<file path="config.mk">
export PLATFORM = asap7
export DESIGN_NAME = mixcol_seq
export DESIGN_NICKNAME = d
export VERILOG_FILES = /design/src/rtl/mixcol_seq.sv
export SDC_FILE = /design/constraint.sdc
export NUM_CORES = 1
export LEC_CHECK = 0
export ABC_CLOCK_PERIOD_IN_PS = 518
export BUFFER_PORTS_ARGS = -buffer_cell BUFx2_ASAP7_75t_R
export CAP_MARGIN = 20
export CORE_MARGIN = 1
export CORE_UTILIZATION = 44
export CORNER = BC
export CTS_BUF_LIST = BUFx8_ASAP7_75t_R
export DETAILED_ROUTE_END_ITERATION = 10
export PLACE_DENSITY_LB_ADDON = 0.1
export SETUP_SLACK_MARGIN = 15.0
export SYNTH_ARGS = -nofsm -noshare
export SYNTH_HDL_FRONTEND = slang
export SYNTH_SLANG_ARGS = --single-unit
export TNS_END_PERCENT = 50
</file>
<file path="constraint.sdc">
# times in ps, capacitances in fF
create_clock -name clk -period 518 [get_ports clk]
set_clock_uncertainty 15 [all_clocks]
set_input_delay 0 -clock clk [delete_from_list [all_inputs] [get_ports clk]]
set_output_delay 0 -clock clk [all_outputs]
set_load 0.5 [all_outputs]
</file>
<file path="src/rtl/mixcol_seq.sv">
// mixcol_seq: AES MixColumns engine that transforms CPC columns per cycle in place.
// Define MIXCOL_INV_EN to build the InvMixColumns datapath selected by the captured inv bit.
module mixcol_seq #(
    parameter int NB  = 4,
    parameter int CPC = 1
) (
    input  logic            clk,
    input  logic            rst,
    input  logic            in_valid,
    output logic            in_ready,
    input  logic [NB*32-1:0] in_state,
    input  logic            enbmc,
    input  logic            inv,
    output logic            out_valid,
    input  logic            out_ready,
    output logic [NB*32-1:0] out_state
);
    localparam int W  = NB * 32;
    localparam int CW = $clog2(NB + 1);

    typedef enum logic [1:0] {IDLE, BUSY, DONE} fsm_e;

    fsm_e          state_q, state_d;
    logic [CW-1:0] cnt_q, cnt_d;
    logic [W-1:0]  data_q, data_d;
    logic          enbmc_q, enbmc_d;

    function automatic logic [7:0] xtime(input logic [7:0] b);
        return {b[6:0], 1'b0} ^ (b[7] ? 8'h1b : 8'h00);
    endfunction

    function automatic logic [31:0] mix_fwd(input logic [31:0] col);
        logic [7:0]  a [4];
        logic [31:0] r;
        for (int i = 0; i < 4; i++) a[i] = col[31-8*i -: 8];
        r = '0;
        for (int i = 0; i < 4; i++) begin
            r[31-8*i -: 8] = xtime(a[i]) ^ xtime(a[(i+1)%4]) ^ a[(i+1)%4]
                           ^ a[(i+2)%4] ^ a[(i+3)%4];
        end
        return r;
    endfunction

`ifdef MIXCOL_INV_EN
    logic inv_q, inv_d;

    // Coefficients 0E/0B/0D/09 built from the x2/x4/x8 multiples of each byte.
    function automatic logic [31:0] mix_inv(input logic [31:0] col);
        logic [7:0]  a [4];
        logic [7:0]  x2 [4];
        logic [7:0]  x4 [4];
        logic [7:0]  x8 [4];
        logic [31:0] r;
        for (int i = 0; i < 4; i++) begin
            a[i]  = col[31-8*i -: 8];
            x2[i] = xtime(a[i]);
            x4[i] = xtime(x2[i]);
            x8[i] = xtime(x4[i]);
        end
        r = '0;
        for (int i = 0; i < 4; i++) begin
            r[31-8*i -: 8] = (x8[i] ^ x4[i] ^ x2[i])
                           ^ (x8[(i+1)%4] ^ x2[(i+1)%4] ^ a[(i+1)%4])
                           ^ (x8[(i+2)%4] ^ x4[(i+2)%4] ^ a[(i+2)%4])
                           ^ (x8[(i+3)%4] ^ a[(i+3)%4]);
        end
        return r;
    endfunction
`else
    logic unused_inv;
    assign unused_inv = inv;
`endif

    // NOTE: every variable assigned in always_comb gets a default first so no latch is inferred.
    always_comb begin
        logic [31:0] col;
        logic [31:0] res;
        int          base;
        state_d   = state_q;
        cnt_d     = cnt_q;
        data_d    = data_q;
        enbmc_d   = enbmc_q;
`ifdef MIXCOL_INV_EN
        inv_d     = inv_q;
`endif
        in_ready  = 1'b0;
        out_valid = 1'b0;
        col       = '0;
        res       = '0;
        base      = 0;
        unique case (state_q)
            IDLE: begin
                in_ready = 1'b1;
                if (in_valid) begin
                    data_d  = in_state;
                    enbmc_d = enbmc;
`ifdef MIXCOL_INV_EN
                    inv_d   = inv;
`endif
                    cnt_d   = '0;
                    state_d = BUSY;
                end
            end
            BUSY: begin
                for (int j = 0; j < CPC; j++) begin
                    base = W - 1 - 32 * (int'(cnt_q) + j);
                    col  = data_q[base -: 32];
`ifdef MIXCOL_INV_EN
                    res  = inv_q ? mix_inv(col) : mix_fwd(col);
`else
                    res  = mix_fwd(col);
`endif
                    // Pass-through still occupies the column slot so latency is mode-independent.
                    data_d[base -: 32] = enbmc_q ? res : col;
                end
                cnt_d = cnt_q + CW'(CPC);
                if (int'(cnt_q) == NB - CPC) state_d = DONE;
            end
            DONE: begin
                out_valid = 1'b1;
                if (out_ready) state_d = IDLE;
            end
            default: state_d = IDLE;
        endcase
    end

    // NOTE: the state register is reset too, so out_state reads zero straight after reset.
    always_ff @(posedge clk or posedge rst) begin
        if (rst) begin
            state_q <= IDLE;
            cnt_q   <= '0;
            data_q  <= '0;
            enbmc_q <= 1'b0;
`ifdef MIXCOL_INV_EN
            inv_q   <= 1'b0;
`endif
        end else begin
            // NOTE: sequential state uses non-blocking assignments only.
            state_q <= state_d;
            cnt_q   <= cnt_d;
            data_q  <= data_d;
            enbmc_q <= enbmc_d;
`ifdef MIXCOL_INV_EN
            inv_q   <= inv_d;
`endif
        end
    end

    assign out_state = data_q;

endmodule

</file>
; After elaboration in Yosys (flattened, before gate mapping)
; Cells that the tools add are included.
; Widths: inputs -> output; s select.
[classes]
shifts = 3
bitwise_logic = 20
eq_ne = 6
addsub = 3
n_mux = 16
reduce_logical = 5
[op_table]
columns = op, n
row1 = $pmux 128 s2, 1
row2 = $shift 32x33->159 const A, 1
row3 = $shiftx 159x9->32, 1
row4 = $shiftx 32x33->159, 1
row5 = $bwmux 128, 1
row6 = $mux 128, 1
row7 = $xor 8x8->8, 16
row8 = $neg 9->33, 1
row9 = $mux 32, 1
row10 = $xor 8x5->8, 4
row11 = $mux 5, 4
row12 = $sub 7x8->9 const A, 1
row13 = $mux 2, 3
row14 = $ne 2x2->1 const B, 3
row15 = $pmux 2 s3, 1
row16 = $pmux 3 s2, 1
row17 = $reduce_and 2->1, 2
row18 = $add 3x1->3 const B, 1
row19 = $eq 3x3->1 const B, 1
row20 = $mux 3, 1
row21 = $reduce_and 3->1, 1
row22 = $eq 2x1->1 const B, 1
row23 = $eq 2x2->1 const B, 1
row24 = $logic_not 2->1, 1
row25 = other kinds (2), 3
[word_totals]
ff_bits = 134
elab_cells = 57
output_inout_bits = 130
input_bits = 134

; Depth between registers and ports, before layout
[depth]
depth_word = 12
ltp_mapped = 11
depth_no_buf = 8

; Worst setup path before layout
; No wires, ideal clock.
[synth_path]
path_kind = register to register
startpoint = register cnt_q[2]
endpoint = register data_q[110], in the netlist out_state[110]
t_required_ps = 487.5
arrival_ps = 258.9
slack_ps = 228.6
synth_period_minus_slack_ps = 289.4
setup_time_ps = 15.5
n_path_buf = 2
stages_incl_launch_ff = 11
path_cell_list = DFFASRHQNx1 -> BUFx6f -> AND2x4 -> BUFx4f -> OA211x2 -> AOI21x1 -> XOR2x2 -> XOR2x2 -> XNOR2x2 -> AO221x1 -> AOI22x1
[synth_between]
elab_chain_cells = 12
elab_cells_between_ends = 32
cone_classes = add/sub: 2 / shift: 3 / mux: 7 / bitwise: 20
[synth_lines]
columns = element, line
row1 = "start, declared", 24  ; logic [CW-1:0] cnt_q, cnt_d;
row2 = "start signal, assigned", 140  ; cnt_q <= cnt_d;
row3 = $sub 7x8->9 *, 106  ; base = W - 1 - 32 * (int'(cnt_q) + j);
row4 = $shiftx 159x9->32, 107  ; col = data_q[base -: 32];
row5 = $mux 5, 29  ; return {b[6:0], 1'b0} ^ (b[7] ? 8'h1b : 8'h00);
row6 = $xor 8x5->8, 29
row7 = $xor 8x8->8 (2 in series), 38  ; r[31-8*i -: 8] = xtime(a[i]) ^ xtime(a[(i+1)%4]) ^ a[(i+1)%4]
row8 = $xor 8x8->8 (2 in series), 39  ; ^ a[(i+2)%4] ^ a[(i+3)%4];
row9 = $mux 32, 114  ; data_d[base -: 32] = enbmc_q ? res : col;
row10 = $shiftx 32x33->159, 114
row11 = $bwmux 128 *, 114
row12 = $pmux 128 s2 *, 91  ; unique case (state_q)
row13 = "end signal, assigned", 141  ; data_q <= data_d;
row14 = "end, declared", 25  ; logic [W-1:0] data_q, data_d;
; Mark *: on every way between the ends. The rest lies on a longest branch, timed or not.
; A chain may end at the register's enable or synchronous reset.

; Worst setup path after layout
[layout_path]
startpoint = register cnt_q[1]
endpoint = register data_q[110], in the netlist out_state[110]
; Same word-level chain as after synthesis.

==> results.md <==
- Pins Over Slew Limit: 25
- Max-Cap Viols: 0
- Crit path kind: reg -> reg
- Postcts setup bufs: 0
- Area growth from synthesis to layout: 43.30%
- Max-Slew Margin vs Limit: -0.06952
- Register area share after synthesis: 0.3397
- Worst setup SP type: flip-flop
- Fin crit period: 421.9 ps
- Pre-Repair DR Iteration Count: 5
- M4 usage: 0.03944
- Total grt overflow: 0
- Root Driver: BUFx8
- Worst-path maximum fanout: 33
- Final Core Density: 0.6451
- First-pass GRT wire length: 7.096 mm
- Slowest-stage cell, CP: DFFASRHQNx1
- Pre-CTS setup slack: 120.6 ps
- M2 usage: 0.3216
- Yosys warns: 1
- Ports: 264
- Syn Inst Count: 1,100
- Hold Slack: -0.3231 ps
- Initial DRC count: 427
- Worst Tran Pin Value: 342.2 ps
- Gpl congestion: 0.5717
- Hold Path Class: in -> reg
- Post-route setup TNS: 0 ps
- I/O Buffers: 262
- Fmax: 2370 MHz
- TritonCTS Buffers: 17
- Grt M3 use: 0.2839
- CORE AREA: 332.1 sq um
- Final WL: 4.992 mm
- Status: finished with violations
- # DRC: 0
- Vias in the first global route: 12,872
- Crit path cell chain: INVx3 > AND2x2 > AOI21x1 > XOR2x2 > XOR2x2 > XNOR2x2 > AO221x1 > AOI22x1 > BUFx2
- Failing checks: negative hold slack, max-slew violations
- Number of H-tree levels: 4
- Post-synth top flop: DFFASRHQNx1
- RSZ-0062 raised after global routing: false
- Post-synthesis async set-or-reset flop share: 1.000
- Worst skew pair latency: 51 ps
- CP top delay family: XOR/XNOR gates
- Synth Cell Area: 149.5 sq um
- Diodes inserted: 0
- Floorplan row count: 67
- Die Span Y: 20.43 um
- Final nets: 2,091
- CTS tree: built
- Starting Density: 0.4502
- Dpl hpwl: 3.165 mm
- Worst Path Buf+Inv: 2
- Fraction of layout cells with a size suffix above 1: 0.5147
- Post-route setup slack: 96.11 ps
- #FFs+latches synth: 134
- GRT Max-Usage Layer: M2
- # setup viols final: 0
- Most frequent cells in the layout: 782 x BUFx2, 163 x INVx1, 134 x DFFASRHQNx1, 134 x TIEHIx1, 120 x NAND2x1
- Period utilization: 0.8145
- Worst-path clk slew: 13 ps
- Via density: 7.158
- WL per Instance: 2.373 um
- Tot GR Track Use: 0.1377
- Req. time, crit path: 539 ps
- Largest net degree at the start of global routing: 85
- Die area: 417.5 sq um
- Post-route ant nets: 0
- Arr. time, crit path: 442 ps
- Avg Inst Size Synth: 0.1359 sq um
- CTS sink count: 134
- Most common cell after layout, fill and taps aside: BUFx2
- CP max stage delay: 84 ps
- Fin. Hold Viols: 4
- Cell variety after synth: 38
- Worst setup EP type: flip-flop
- DR vias: 15,060
- Max clock buf depth: 2
- Cell mode on critical path: XOR2x2
- Die width: 20.43 um
[worst paths after layout]
| path | start | to | slack, ps | depth (start not counted) |
|---|---|---|---|---|
| setup / recovery | cnt_q[1] | out_state[110] | 96 | 9 |
| hold / removal | in_state[24] | out_state[24] | -0.3 | 6 |
| setup reg to reg | cnt_q[1] | out_state[110] | 96 | 9 |
| hold reg to reg | out_state[67] | out_state[67] | 25 | 1 |
| max in group asynchronous | rst | out_state[26] | 380 | 7 |
| min in group asynchronous | rst | out_state[27] | 8 | 6 |
[Yosys cell counts (11+ instances only)]
master / instances / share of area
OR3x1: 11 / 0.0064
BUFx3: 12 / 0.0070
AO32x1: 20 / 0.016
XNOR2x2: 55 / 0.059
OA211x2: 35 / 0.027
XNOR2x1: 30 / 0.035
NAND2x1: 121 / 0.071
AO221x1: 74 / 0.072
BUFx2: 64 / 0.031
AO21x1: 115 / 0.067
AO222x2: 21 / 0.025
AOI22x1: 54 / 0.053
AND2x2: 20 / 0.012
OA21x2: 27 / 0.018
XOR2x2: 21 / 0.023
DFFASRHQNx1: 134 / 0.34
INVx1: 162 / 0.047
AOI21x1: 49 / 0.038
NOR2x1: 30 / 0.018
[final cells by class]
cell class              instances  area, sq um
multi-input cells             715        84.33
fillers                      1860        117.9
flip-flops and latches        134        50.80
repair buffers                791        57.91
clock buffers                  18        3.149
clock inverters                14        1.050
inverters                     164        7.246
tie cells                     134        5.861
well taps                     134        3.907
[tightest hold or removal path: cells and delay by family]
kind                   cells  cell delay, ps
AO/OA/AOI/OAI              1              17
buffers and inverters      5              59
[per-layer routing]
metal  part of all wire  vias up  wire, um
M7                    0        -         0
M1                    -     5368         -
M3                 0.49     1319      2456
M2                 0.34     8189      1694
M4                 0.14      184       682
M6                    0        0         0
M5                0.032        0       159
[cells by family after synthesis]
group	share of synthesized area
AOI/OAI and AO/OA	0.3282
xor gates and xnor gates	0.1178
buffers and inverters	0.09644
DFF	0.3397
other	0.0002925
and+or+nand+nor	0.1175
[registers in the layout, summed over array words and instances, names as in the netlist]
register   count
cnt_q          3
out_state    128
enbmc_q        1
state_q        2
[stage by stage]
stage	instances	area (sq um)
floorplan	1233	155.3
detailed placement	1552	172.1
CTS	1904	199.7
global route	2104	214.3
finish	2104	214.3
global placement	1552	172.1
[what timing repair did]
| action | in CTS | in global routing |
|---|---|---|
| hold endpoints to repair | 197 | 153 |
| gates resized for setup | 0 | 0 |
| hold buffers | 320 | 200 |
| endpoints found under the setup margin | 0 | 0 |
Power is not shown: default switching activity piles up to over one toggle a cycle in this logic, so the estimate is an artifact.
